==> config.mk <==
export PLATFORM = ihp-sg13g2
export DESIGN_NAME = input_buffer_sched
export DESIGN_NICKNAME = d
export VERILOG_FILES = /design/src/rtl/ibuf_pkg.sv /design/src/rtl/ibuf_bank_tracker.sv /design/src/rtl/input_buffer_sched.sv
export SDC_FILE = /design/constraint.sdc
export NUM_CORES = 1
export LEC_CHECK = 0
export BUFFER_PORTS_ARGS = -buffer_cell sg13g2_buf_2
export CORE_MARGIN = 25
export CORE_UTILIZATION = 46
export DETAILED_ROUTE_END_ITERATION = 10
export PLACE_DENSITY_LB_ADDON = 0.2
export SETUP_SLACK_MARGIN = 0.5
export SLEW_MARGIN = 10
export SYNTH_ARGS = -nofsm -noshare
export SYNTH_HDL_FRONTEND = slang
export SYNTH_SLANG_ARGS = --single-unit
==> constraint.sdc <==
create_clock -name clk -period 1.44 [get_ports clk]
set_input_delay 0.144 -clock clk [delete_from_list [all_inputs] [get_ports clk]]
set_output_delay 0.144 -clock clk [all_outputs]
set_load 0.02 [all_outputs]
==> src/rtl/ibuf_pkg.sv <==
// ibuf_pkg: shared types and helpers for the input buffer ping-pong scheduler.
//   bank_state_t : lifecycle of one buffer bank (EMPTY -> FILLING -> FULL -> DRAINING)
//   rd_state_t   : read-side sequencer states
//   bank_addr()  : packs {bank, index} into a buffer address of a given width
package ibuf_pkg;

    localparam int DEF_DATA_WIDTH = 32;
    localparam int DEF_ADDR_WIDTH = 10;

    typedef enum logic [1:0] {
        EMPTY    = 2'd0,
        FILLING  = 2'd1,
        FULL     = 2'd2,
        DRAINING = 2'd3
    } bank_state_t;

    typedef enum logic {
        R_IDLE  = 1'b0,
        R_DRAIN = 1'b1
    } rd_state_t;

    // Bank select lands on bit addr_w-1; index bits above the bank field are masked off.
    // Callers size-cast the 32-bit result down to their address width.
    function automatic logic [31:0] bank_addr(input logic        bank,
                                              input logic [31:0] index,
                                              input int unsigned addr_w);
        logic [31:0] idx_mask;
        idx_mask = (32'd1 << (addr_w - 32'd1)) - 32'd1;
        return ({31'd0, bank} << (addr_w - 32'd1)) | (index & idx_mask);
    endfunction

endpackage

==> src/rtl/ibuf_bank_tracker.sv <==
// ibuf_bank_tracker: two-entry bank state array plus the write (wb) and read (rb) bank pointers.
// Ports:
//   clk, rst      clock, asynchronous active-high reset
//   flush         synchronous clear back to the reset state
//   set_filling   first beat of a frame accepted into bank[wb]
//   set_full      last beat of a frame accepted: bank[wb] FULL, wb toggles
//   set_draining  read pass started on bank[rb]
//   set_empty     last read issued: bank[rb] EMPTY, rb toggles
//   wb, rb        current pointers
//   wb_state      state of bank[wb]
//   rb_state      state of bank[rb]
module ibuf_bank_tracker
    import ibuf_pkg::*;
(
    input  logic        clk,
    input  logic        rst,
    input  logic        flush,
    input  logic        set_filling,
    input  logic        set_full,
    input  logic        set_draining,
    input  logic        set_empty,
    output logic        wb,
    output logic        rb,
    output bank_state_t wb_state,
    output bank_state_t rb_state
);

    bank_state_t bank_r [0:1];
    logic        wb_r;
    logic        rb_r;

    // Bank state and pointer update. The write side only ever touches bank[wb] while it is
    // EMPTY/FILLING and the read side only bank[rb] while FULL/DRAINING, so the two updates
    // never target the same entry and both take effect in the same cycle.
    always_ff @(posedge clk or posedge rst) begin
        if (rst) begin
            bank_r[0] <= EMPTY;
            bank_r[1] <= EMPTY;
            wb_r      <= 1'b0;
            rb_r      <= 1'b0;
        end else if (flush) begin
            bank_r[0] <= EMPTY;
            bank_r[1] <= EMPTY;
            wb_r      <= 1'b0;
            rb_r      <= 1'b0;
        end else begin
            // A one-word frame is both first and last beat: FULL takes priority.
            if (set_full) begin
                bank_r[wb_r] <= FULL;
                wb_r         <= ~wb_r;
            end else if (set_filling) begin
                bank_r[wb_r] <= FILLING;
            end else begin
                wb_r <= wb_r;
            end

            if (set_empty) begin
                bank_r[rb_r] <= EMPTY;
                rb_r         <= ~rb_r;
            end else if (set_draining) begin
                bank_r[rb_r] <= DRAINING;
            end else begin
                rb_r <= rb_r;
            end
        end
    end

    assign wb       = wb_r;
    assign rb       = rb_r;
    assign wb_state = bank_r[wb_r];
    assign rb_state = bank_r[rb_r];

endmodule

==> src/rtl/input_buffer_sched.sv <==
// input_buffer_sched: ping-pong scheduler for the inference input buffer.
// The loader stream fills one bank while the compute engine drains the other.
// Ports:
//   clk, rst                    clock, asynchronous active-high reset
//   flush                       synchronous abandon of all frames
//   s_valid/s_ready/s_data      loader word stream
//   buf_wr_en/addr/data         registered buffer write port ({bank, index})
//   frame_avail                 a FULL bank is waiting and the read side is idle
//   frame_start                 compute requests a read pass (honoured only with frame_avail)
//   buf_rd_en/addr              buffer read issue ({bank, index})
//   m_valid/m_last              buffer read data valid (1 cycle after issue) / last word
//   rd_busy                     read pass in progress
module input_buffer_sched
    import ibuf_pkg::*;
#(
    parameter int DATA_WIDTH = DEF_DATA_WIDTH,
    parameter int ADDR_WIDTH = DEF_ADDR_WIDTH,
    parameter int FRAME_LEN  = 2 ** (ADDR_WIDTH - 1)
) (
    input  logic                  clk,
    input  logic                  rst,
    input  logic                  flush,
    input  logic                  s_valid,
    output logic                  s_ready,
    input  logic [DATA_WIDTH-1:0] s_data,
    output logic                  buf_wr_en,
    output logic [ADDR_WIDTH-1:0] buf_wr_addr,
    output logic [DATA_WIDTH-1:0] buf_wr_data,
    output logic                  frame_avail,
    input  logic                  frame_start,
    output logic                  buf_rd_en,
    output logic [ADDR_WIDTH-1:0] buf_rd_addr,
    output logic                  m_valid,
    output logic                  m_last,
    output logic                  rd_busy
);

    localparam int IDX_W = ADDR_WIDTH - 1;
    localparam logic [IDX_W-1:0] LAST_IDX = IDX_W'(FRAME_LEN - 1);
    localparam logic [IDX_W-1:0] IDX_ONE  = IDX_W'(1);

    logic                  wb_s;
    logic                  rb_s;
    bank_state_t           wb_state_s;
    bank_state_t           rb_state_s;

    logic [IDX_W-1:0]      wcnt_r;
    logic [IDX_W-1:0]      rcnt_r;
    rd_state_t             rd_state_r;
    rd_state_t             rd_state_nxt_s;

    logic                  s_ready_s;
    logic                  accept_s;
    logic                  last_wr_s;
    logic                  frame_avail_s;
    logic                  start_s;
    logic                  draining_s;
    logic                  last_rd_s;

    logic                  buf_wr_en_r;
    logic [ADDR_WIDTH-1:0] buf_wr_addr_r;
    logic [DATA_WIDTH-1:0] buf_wr_data_r;
    logic                  m_valid_r;
    logic                  m_last_r;
    logic [ADDR_WIDTH-1:0] buf_rd_addr_s;

    ibuf_bank_tracker u_tracker (
        .clk          (clk),
        .rst          (rst),
        .flush        (flush),
        .set_filling  (accept_s),
        .set_full     (last_wr_s),
        .set_draining (start_s),
        .set_empty    (last_rd_s),
        .wb           (wb_s),
        .rb           (rb_s),
        .wb_state     (wb_state_s),
        .rb_state     (rb_state_s)
    );

    // Handshake and bank-transition strobes derived from registered state.
    always_comb begin
        s_ready_s     = 1'b0;
        accept_s      = 1'b0;
        last_wr_s     = 1'b0;
        frame_avail_s = 1'b0;
        start_s       = 1'b0;
        draining_s    = 1'b0;
        last_rd_s     = 1'b0;

        s_ready_s     = ((wb_state_s == EMPTY) || (wb_state_s == FILLING)) && !flush;
        accept_s      = s_valid && s_ready_s;
        last_wr_s     = accept_s && (wcnt_r == LAST_IDX);
        frame_avail_s = (rd_state_r == R_IDLE) && (rb_state_s == FULL);
        // flush wins over a same-cycle start so nothing survives the clear.
        start_s       = frame_start && frame_avail_s && !flush;
        draining_s    = (rd_state_r == R_DRAIN);
        last_rd_s     = draining_s && (rcnt_r == LAST_IDX) && !flush;
    end

    // Read FSM next-state.
    always_comb begin
        rd_state_nxt_s = rd_state_r;
        case (rd_state_r)
            R_IDLE: begin
                if (start_s) begin
                    rd_state_nxt_s = R_DRAIN;
                end else begin
                    rd_state_nxt_s = R_IDLE;
                end
            end
            R_DRAIN: begin
                if (last_rd_s) begin
                    rd_state_nxt_s = R_IDLE;
                end else begin
                    rd_state_nxt_s = R_DRAIN;
                end
            end
            default: begin
                rd_state_nxt_s = R_IDLE;
            end
        endcase
    end

    // Read FSM state register.
    always_ff @(posedge clk or posedge rst) begin
        if (rst) begin
            rd_state_r <= R_IDLE;
        end else if (flush) begin
            rd_state_r <= R_IDLE;
        end else begin
            rd_state_r <= rd_state_nxt_s;
        end
    end

    // Write index: wraps at FRAME_LEN-1, not at the power-of-two boundary.
    always_ff @(posedge clk or posedge rst) begin
        if (rst) begin
            wcnt_r <= '0;
        end else if (flush) begin
            wcnt_r <= '0;
        end else if (last_wr_s) begin
            wcnt_r <= '0;
        end else if (accept_s) begin
            wcnt_r <= wcnt_r + IDX_ONE;
        end else begin
            wcnt_r <= wcnt_r;
        end
    end

    // Read index: advances every drain cycle and sits at 0 while idle.
    always_ff @(posedge clk or posedge rst) begin
        if (rst) begin
            rcnt_r <= '0;
        end else if (flush) begin
            rcnt_r <= '0;
        end else if (draining_s && !last_rd_s) begin
            rcnt_r <= rcnt_r + IDX_ONE;
        end else begin
            rcnt_r <= '0;
        end
    end

    // Registered buffer write port; address/data read as 0 when no write is issued.
    always_ff @(posedge clk or posedge rst) begin
        if (rst) begin
            buf_wr_en_r   <= 1'b0;
            buf_wr_addr_r <= '0;
            buf_wr_data_r <= '0;
        end else if (flush) begin
            buf_wr_en_r   <= 1'b0;
            buf_wr_addr_r <= '0;
            buf_wr_data_r <= '0;
        end else if (accept_s) begin
            buf_wr_en_r   <= 1'b1;
            buf_wr_addr_r <= ADDR_WIDTH'(bank_addr(wb_s, 32'(wcnt_r), ADDR_WIDTH));
            buf_wr_data_r <= s_data;
        end else begin
            buf_wr_en_r   <= 1'b0;
            buf_wr_addr_r <= '0;
            buf_wr_data_r <= '0;
        end
    end

    // Read-data qualifiers trail the issue by the buffer's one-cycle read latency.
    always_ff @(posedge clk or posedge rst) begin
        if (rst) begin
            m_valid_r <= 1'b0;
            m_last_r  <= 1'b0;
        end else if (flush) begin
            m_valid_r <= 1'b0;
            m_last_r  <= 1'b0;
        end else begin
            m_valid_r <= draining_s;
            m_last_r  <= last_rd_s;
        end
    end

    // Read address decoded from the state/counter registers; held at 0 while idle.
    always_comb begin
        buf_rd_addr_s = '0;
        if (draining_s) begin
            buf_rd_addr_s = ADDR_WIDTH'(bank_addr(rb_s, 32'(rcnt_r), ADDR_WIDTH));
        end else begin
            buf_rd_addr_s = '0;
        end
    end

    assign s_ready     = s_ready_s;
    assign buf_wr_en   = buf_wr_en_r;
    assign buf_wr_addr = buf_wr_addr_r;
    assign buf_wr_data = buf_wr_data_r;
    assign frame_avail = frame_avail_s;
    assign buf_rd_en   = draining_s;
    assign buf_rd_addr = buf_rd_addr_s;
    assign m_valid     = m_valid_r;
    assign m_last      = m_last_r;
    assign rd_busy     = draining_s;

endmodule
# After elaboration in Yosys (flattened, before gate mapping)
# Cells that the tools add are included.
# word_totals
elab_cells,94
regBits,70
input_bits,37
# op_classes
mux,38
addsub,2
order_cmp,4
n_eq_ne,4
bitwise_logic,16
reduce_logical,18
# op_table
operator,n
32-bit 2-to-1 mux,2
9-bit 2-to-1 mux,5
10-bit 2-to-1 mux,3
4-bit 2-to-1 mux,6
10-bit by 9-bit bitwise OR with 10-bit output,2
"9-bit by 1-bit adder with 9-bit output, second input constant",2
"9-bit equality test, second input constant",2
2-bit 2-to-1 mux,8
1-bit logical AND,11
1-bit 2-to-1 mux,11
2-bit AND,2
4-bit AND,1
2-bit demux with 1-bit select,2
"2-bit >= comparator, second input constant",2
"2-bit by 1-bit less-than comparator with 1-bit output, second input constant",2
1-bit NOT with 2-bit output,2
2-bit NOT,2
4-bit NOT,1
2-bit bitwise OR,2
4-bit bitwise OR,1
2-bit nonzero test,2
1-bit NOT,3
3-bit nonzero test,1
"2-bit by 1-bit equality test with 1-bit output, second input constant",1
5 further kinds,6

# Depth between registers and ports, before layout
# Gate-level depths: netlist (run 1).
# logic_depth
ltp_word,15
depth_mapped,6

# Modules after synthesis
# A second synthesis (run 1) with hierarchy kept.
# unflattened
cells_unflattened,234
area_unflattened_um2,5141.9
# modules_own_cells
module,n_inst,area_per_inst_um2,cells_per_inst,seq_area_each_um2
input_buffer_sched,1,4494.3,198,3135.3
ibuf_bank_tracker,1,647.7,36,293.9

# Least setup slack after synthesis (run 1)
# No wires, ideal clock.
# synth_path
path_kind,register to register
startpoint,reg u_tracker.wb_r (netlist: u_tracker.wb)
endpoint,reg wcnt_r[5]
synth_period_minus_slack_ns,1.016
n_path_buf,1
setup_slack_ns,0.424
t_arrival_ns,0.892
required_ns,1.316
stages_incl_launch_ff,6
path_cell_list,dfrbpq_1 > mux2_2 > buf_4 > nor4_1 > xnor2_1 > nor2_1
# synth_between
elab_chain_len,11
# synth_rtl
item,line,text
start: declaration,ibuf_bank_tracker.sv:29,logic wb_r;
start signal: assignment,ibuf_bank_tracker.sv:50,wb_r <= ~wb_r;
start signal: assignment,ibuf_bank_tracker.sv:54,wb_r <= wb_r;
1-bit NOT with 2-bit output (implied by the code) (*),ibuf_bank_tracker.sv:70,assign wb_state = bank_r[wb_r];
2-bit 2-to-1 mux (implied by the code) (*) (3 in series),ibuf_bank_tracker.sv:70,
2-bit by 1-bit equality test with 1-bit output / 2-bit logical NOT (equally long branches),input_buffer_sched.sv:91,s_ready_s = ((wb_state_s == EMPTY) || (wb_state_s == FILLING)) && !flush;
1-bit logical OR (*),input_buffer_sched.sv:91,
1-bit logical AND (*),input_buffer_sched.sv:91,
1-bit logical AND (*),input_buffer_sched.sv:92,accept_s = s_valid && s_ready_s;
1-bit logical AND,input_buffer_sched.sv:93,last_wr_s = accept_s && (wcnt_r == LAST_IDX);
9-bit 2-to-1 mux,input_buffer_sched.sv:142,end else if (last_wr_s) begin
9-bit 2-to-1 mux,input_buffer_sched.sv:140,end else if (flush) begin
end signal: assignment,input_buffer_sched.sv:145,wcnt_r <= wcnt_r + IDX_ONE;
end signal: assignment,input_buffer_sched.sv:147,wcnt_r <= wcnt_r;
end: declaration,input_buffer_sched.sv:47,logic [IDX_W-1:0] wcnt_r;
# Mark *: on every way between the ends. The rest lies on a longest branch, timed or not. The select of a mux whose other input is x is not followed.
# A chain may end at the register's enable or synchronous reset.

# Worst setup path in the final report (run 1)
# layout_path
startpoint,reg u_tracker.bank_r[0] in the netlist's numbering
endpoint,reg rd_state_r (netlist: buf_rd_en)
# layout_between
elab_chain_len,10
# layout_rtl
item,line,text
start: declaration,ibuf_bank_tracker.sv:28,bank_state_t bank_r [0:1];
2-bit 2-to-1 mux (implied by the code) (3 in series),ibuf_bank_tracker.sv:71,assign rb_state = bank_r[rb_r];
2-bit equality test,input_buffer_sched.sv:94,frame_avail_s = (rd_state_r == R_IDLE) && (rb_state_s == FULL);
1-bit logical AND,input_buffer_sched.sv:94,
1-bit logical AND (2 in series),input_buffer_sched.sv:96,start_s = frame_start && frame_avail_s && !flush;
1-bit 2-to-1 mux,input_buffer_sched.sv:106,if (start_s) begin
1-bit one-hot mux with 2 select lines,input_buffer_sched.sv:104,case (rd_state_r)
1-bit 2-to-1 mux,input_buffer_sched.sv:129,end else if (flush) begin
end signal: assignment,input_buffer_sched.sv:132,rd_state_r <= rd_state_nxt_s;
end: declaration,input_buffer_sched.sv:49,rd_state_t rd_state_r;
# No other way between the ends. The select of a mux whose other input is x is not followed.

==> results of run 1 <==
## power by group
part | internal [mW] | switching (mW)
registers | 2.68 | 0.00929
clock network | 0.896 | 0.547
logic | 0.142 | 0.112
## metal layers
| metal | vias to the layer above | part of all wire (%) | track usage (%) |
|---|---|---|---|
| Metal2 | 1227 | 56 | 19.1 |
| Metal1 | 1313 | - | - |
| Metal4 | 0 | 4.2 | 0 |
| Metal3 | 92 | 40 | 10.0 |
| Metal5 | - | 0 | 0 |
## cell type report
| cell class | count | area [µm²] |
|---|---|---|
| repair buffers | 228 | 2630 |
| flip-flops and latches | 70 | 3460 |
| clock inverters | 10 | 54.4 |
| multi-input cells | 145 | 1560 |
| inverters | 14 | 85.3 |
| clock buffers | 22 | 428 |
| fillers | 392 | 2410 |
## kinds of logic after synthesis
logic type,after synthesis,synth area share [%]
simple gates,116,20.8
flops,70,67.7
buf+inv,25,3.76
xor+xnor,18,5.16
compound gates,9,1.83
mux,2,0.752
## per-stage QoR
stage                     setup slack, ns  instances  area (µm²)  total power, mW  utilization, %
after CTS                           0.328        459        7720             4.39            72.7
after global routing                0.189        489        8220             4.52            77.4
after detailed placement            0.247        349        6020             2.87            56.6
after global placement              0.330        348        6010             2.87            56.6
after floorplan                     0.467        240        5070             2.79               -
final                               0.214        489        8220             4.38            77.4
## synth_stat cells (all sizes together)
library cell and n:
dfrbpq 70, and2 46, nor2 27, inv 14, xnor2 12, buf 11
nand2 11, nor3 7, nor4 7, xor2 6, nand4 5, o21ai 5
nand3 4, nand3b 3, a21oi 2, a221oi 2, mux2 2, nand2b 2
and3 1, and4 1, nor2b 1, or4 1
## state kept, by name, summed over array words and instances (netlist names)
signal            count
m_valid               1
u_tracker.bank_r      4
buf_wr_data          32
u_tracker.wb          1
buf_wr_addr          10
buf_wr_en             1
buf_rd_en             1
wcnt_r                9
rcnt_r                9
m_last                1
u_tracker.rb          1
## critical path: stages (launching register included)
cell      delay, ns
dfrbpq_1       0.19
nand3b_1       0.16
o21ai_1        0.09
nand2_2        0.08
buf_1          0.08
buf_1          0.07
buf_1          0.08
buf_1          0.06
buf_1          0.06
buf_1          0.06
buf_1          0.07
o21ai_1        0.10
## layout by cell type, fill, tap and decap left out, drive strengths merged
cell,n
nand2b,2
and3,1
nor2b,1
and2,46
mux2,2
inv,24
nor3,7
a21oi,2
nand3b,3
dfrbpq,70
nor2,27
dlygate4sd3,33
and4,1
nand4,5
a221oi,2
or4,1
buf,217
o21ai,5
nand3,4
nand2,11
xnor2,12
xor2,6
nor4,7
## how the worst max path moves through the flow
stage                                   from                   endpoint  slack, ns  depth (start not counted)
6_report       u_tracker.bank_r[0]$_DFF_PP0_        buf_rd_en$_DFF_PP0_       0.21                         11
3_5_place_dp        u_tracker.wb$_DFFE_PP0P_  buf_wr_data[23]$_DFF_PP0_       0.25                          5
4_1_cts             u_tracker.wb$_DFFE_PP0P_                    s_ready       0.33                          4
3_3_place_gp        u_tracker.wb$_DFFE_PP0P_      wcnt_r[5]$_DFFE_PP0P_       0.33                          5
2_1_floorplan       u_tracker.wb$_DFFE_PP0P_      wcnt_r[5]$_DFFE_PP0P_       0.47                          5
5_1_grt        u_tracker.bank_r[0]$_DFF_PP0_        buf_rd_en$_DFF_PP0_       0.19                         11
## repair_timing
| item | CTS | global route |
|---|---|---|
| pin swaps | 13 | 25 |
| resized for setup | 52 | 39 |
| endpoints found under the setup margin | 72 | 78 |
| endpoints found under the hold margin | 33 | 0 |
| setup buffers | 45 | 30 |
| hold buffers | 33 | 0 |
==> flow_summary.toml, run 1 <==
[die]
die_y_um = 155
tap_cells = 0
io_pins = 96
core_area_um2 = 10600
std_cell_rows = 27
die_w_um = 155
die-area_um2 = 24000
initial_core_util_pct = 47.6

[routing]
wl_metal2_um = 7490
wl_um = 13400
first_pass_iters = 4
drtIter0Drc = 208
vias_per_cell = 5.38
dr_wl_metal4_um = 556
vias = 2632
drc = 0
routedWlPerCell_um = 27.4
routed-wl-metal3_um = 5330
ant_nets = 0

[run_status]
run_status = "finished with violations"
violations = "fanout limit"

[power_and_ir_drop]
peakVddDrop_mv = 6.90
leakage_nw = 238
powerDensity_nw_per_um2 = 533

[synth]
syn_nets = 277
synthTopCellsByArea = "dfrbpq_1 (68%), and2_1 (8.2%), nor2_1 (3.7%)"
synth_seq_area_share_pct = 67.7
synth_cells = 240
synth_top_area_share_pct = 67.7
avgSynthCellArea_um2 = 21.1
synth_area_um2 = 5060
yosys.area.top_type = "dfrbpq_1"
yosysUniqueCellTypes = 29
yosys_warnings = 1
ys_seq_elements = 70

[worst_setup_path]
worstReg2RegStart = "u_tracker.bank_r[0]$_DFF_PP0_"
critPathKind = "register to register"
path_max_fanout = 2
reg2reg_depth = 11
reg2reg_slack_ns = 0.21
startpoint_type = "register"
worstPathRequired_ns = 1.63
cp-end-kind = "register"
cp.arrival_ns = 1.42
r2r-end = "buf_rd_en$_DFF_PP0_"

[clock_network]
clkTransAtPathRegs_ns = 0.03
numCtsBuffers = 17
htreeDepth = 4
cts-root-buf = "buf_4"
cts_tree = "done"
cts_buffer_depth = 2
cts_num_sinks = 70
insertion_delay_ns = 0.33

[layout]
area_delta_synth_final_pct = 62.4
drive_above_1_share_pct = 38.4
diodes = 0
layout.nets = 513

[job]
maxCapViolCount = 0

[sta]
period_minus_slack_ns = 1.23
drv_fanout = 1
drv_slew = 0
timing.final.setup_violations = 0
finClkSkew_ns = 0.00391
fmax_mhz = 816
hold_viol = 0
worst_slew_margin_rel_pct = 89.5
finalCritPeriodShare_pct = 85.1
worst_pin_slew_ns = 0.264
finalSetupTns_ns = 0
holdWs_ns = 0.0428
rsz0062_at_grt = "yes"

[min_path]
hold_path_class = "primary input to asynchronous set/reset pin"

[placed_design]
hpwl_um = 7780
port_buffers = 95
place.gp.congestion = 0.576

[grt]
antenna_found_initial = 0
grt_pass1_vias = 2510
grt-ovfl-total = 0
grt_pass1_wl_um = 18200
grt_usage_pct = 7.01
grt_max_degree = 17
(Power assumes the default switching activity.)
==> run 2: changes to the inputs <==
- CORE_ASPECT_RATIO: not set -> 0.7
- CTS_BUF_LIST: not set -> sg13g2_buf_16
- SKIP_LAST_GASP: not set -> 1
==> run 2 against run 1 <==
Compared with the run above: the flow still finishes with violations (fanout limit); critical path type unchanged; global-route usage shrank 0.82 points; setup slack improved by 0.24 ns; clock-buffer cell count decreased by 5.
==> flow_summary.toml, run 2 (synthesized netlist as in run 1, its figures left out) <==
[run_status]
run_status = "finished with violations"
violations = "fanout limit"

[placed_design]
hpwl_um = 7890
dpl_cell_area_um2 = 6010
post-place-ws_ns = 0.288
place.gp.congestion = 0.605
port_buffers = 95

[layout]
drive_above_1_share_pct = 40.4
area_delta_synth_final_pct = 49.6
final_common_cell = "buf_2"
largest_reg_flops = 32
diodes = 0
regArea_um2 = 3450
stdcell_area_um2 = 7580
multi_input_area_um2 = 1560
fill_cells = 427
layout.nets = 447
mostFrequentLayoutCells = "buf_2 (100), dfrbpq_1 (56), buf_1 (49)"

[worst_setup_path]
startpoint_type = "register"
r2r-end = "rcnt_r[7]$_DFF_PP0_"
path_max_fanout = 6
worstSetupEndpoint = "rcnt_r[7]$_DFF_PP0_"
worstPathRequired_ns = 1.52
reg2reg_slack_ns = 0.46
cp-end-kind = "register"
worstReg2RegStart = "rcnt_r[3]$_DFF_PP0_"
reg2reg_depth = 5
cp.arrival_ns = 1.06
critPathKind = "register to register"
crit_path_start = "rcnt_r[3]$_DFF_PP0_"
path_cells = "and4_2 > buf_2 > nand4_1 > xor2_1 > nor2_1"
critical-path-max-stage-delay_ns = 0.23
slowest_stage = "and4_2"

[die]
tap_cells = 0
initial_core_util_pct = 48.8
core_area_um2 = 10400
die_w_um = 175
io_pins = 96
die-area_um2 = 24200
std_cell_rows = 22
die_y_um = 138

[power_and_ir_drop]
peakVddDrop_mv = 9.02
power.total_mw = 5.29
powerDensity_nw_per_um2 = 699
leakage_nw = 249

[routing]
wl_um = 11300
vias = 2206
vias_per_cell = 5.22
first_pass_iters = 4
dr_wl_metal4_um = 116
routedWlPerCell_um = 26.6
drtIter0Drc = 155
wl_metal2_um = 5930
routed-wl-metal3_um = 5210
ant_nets = 0
drc = 0

[clock_network]
insertion_delay_ns = 0.21
ctsHoldBuffers = 0
clkTransAtPathRegs_ns = 0.02
cts_tree = "done"
htreeDepth = 4
cts_num_sinks = 70
cts-root-buf = "buf_16"
cts_buffer_depth = 2
numCtsBuffers = 17

[min_path]
hold_path_class = "primary input to register"

[sta]
fin_ws_ns = 0.458
worst_slew_margin_rel_pct = 90.4
worst_pin_slew_ns = 0.242
finClkSkew_ns = 0.00895
finalSetupTns_ns = 0
drv_slew = 0
holdWs_ns = 0.0815
timing.final.setup_violations = 0
period_minus_slack_ns = 0.982
rsz0062_at_grt = "yes"
finalCritPeriodShare_pct = 68.2
fmax_mhz = 1020
drv_fanout = 1
hold_viol = 0

[grt]
grt-ovfl-total = 0
grt_max_degree = 17
grt_pass1_vias = 2341
grt_usage_pct = 6.19
antenna_found_initial = 0
grt_pass1_wl_um = 16600

[job]
maxCapViolCount = 0
[run 2: per-layer routing]
metal   track usage, %  share of wire, %  vias up
Metal3            10.5                46       26
Metal4          0.0364               1.0        0
Metal2            14.6                53      989
Metal5               0                 0        -
Metal1               -                 -     1191
[run 2: critical path: cells and delay by family (launching register included)]
family | cells | cell delay, ns
simple gates | 3 | 0.43
xor+xnor | 1 | 0.13
buf+inv | 1 | 0.10
flops | 1 | 0.19
[run 2: repair_timing]
| item | in CTS | in global routing |
|---|---|---|
| cloned | 0 | 0 |
| pin swaps | 13 | 51 |
| endpoints found under the setup margin | 71 | 54 |
| endpoints found under the hold margin | 0 | 0 |
| setup buffers | 27 | 14 |
| gates resized for setup | 40 | 26 |
[run 2: layout make-up]
cell class,instances,share of cell area [%]
Inverter,14,1.10
Multi-Input combinational cell,145,20.6
Timing Repair Buffer,162,21.5
Clock buffer,17,10.2
Sequential cell,70,45.6
Clock inverter,15,1.08
[run 2: worst min path at each step]
stage / start / endpoint / slack [ns] / depth (start not counted)
floorplan: s_data[0] / buf_wr_data[0]$_DFF_PP0_ / 0.23 / 1
global placement: wcnt_r[6]$_DFFE_PP0P_ / buf_wr_addr[6]$_DFF_PP0_ / 0.29 / 1
detailed placement: wcnt_r[6]$_DFFE_PP0P_ / buf_wr_addr[6]$_DFF_PP0_ / 0.28 / 1
CTS: s_data[0] / buf_wr_data[0]$_DFF_PP0_ / 0.06 / 2
global route: s_data[0] / buf_wr_data[0]$_DFF_PP0_ / 0.04 / 2
finish: s_data[0] / buf_wr_data[0]$_DFF_PP0_ / 0.08 / 2
[run 2: power by group]
part	switching, mW	internal, mW
clock	0.675	1.73
sequential	0.00876	2.68
combinational	0.0999	0.0948
[run 2: metrics by stage]
step / util [%] / std cells
global route: 73.0 / 423
CTS: 70.1 / 409
floorplan: - / 240
finish: 73.0 / 423
detailed placement: 58.0 / 350
global placement: 58.0 / 350
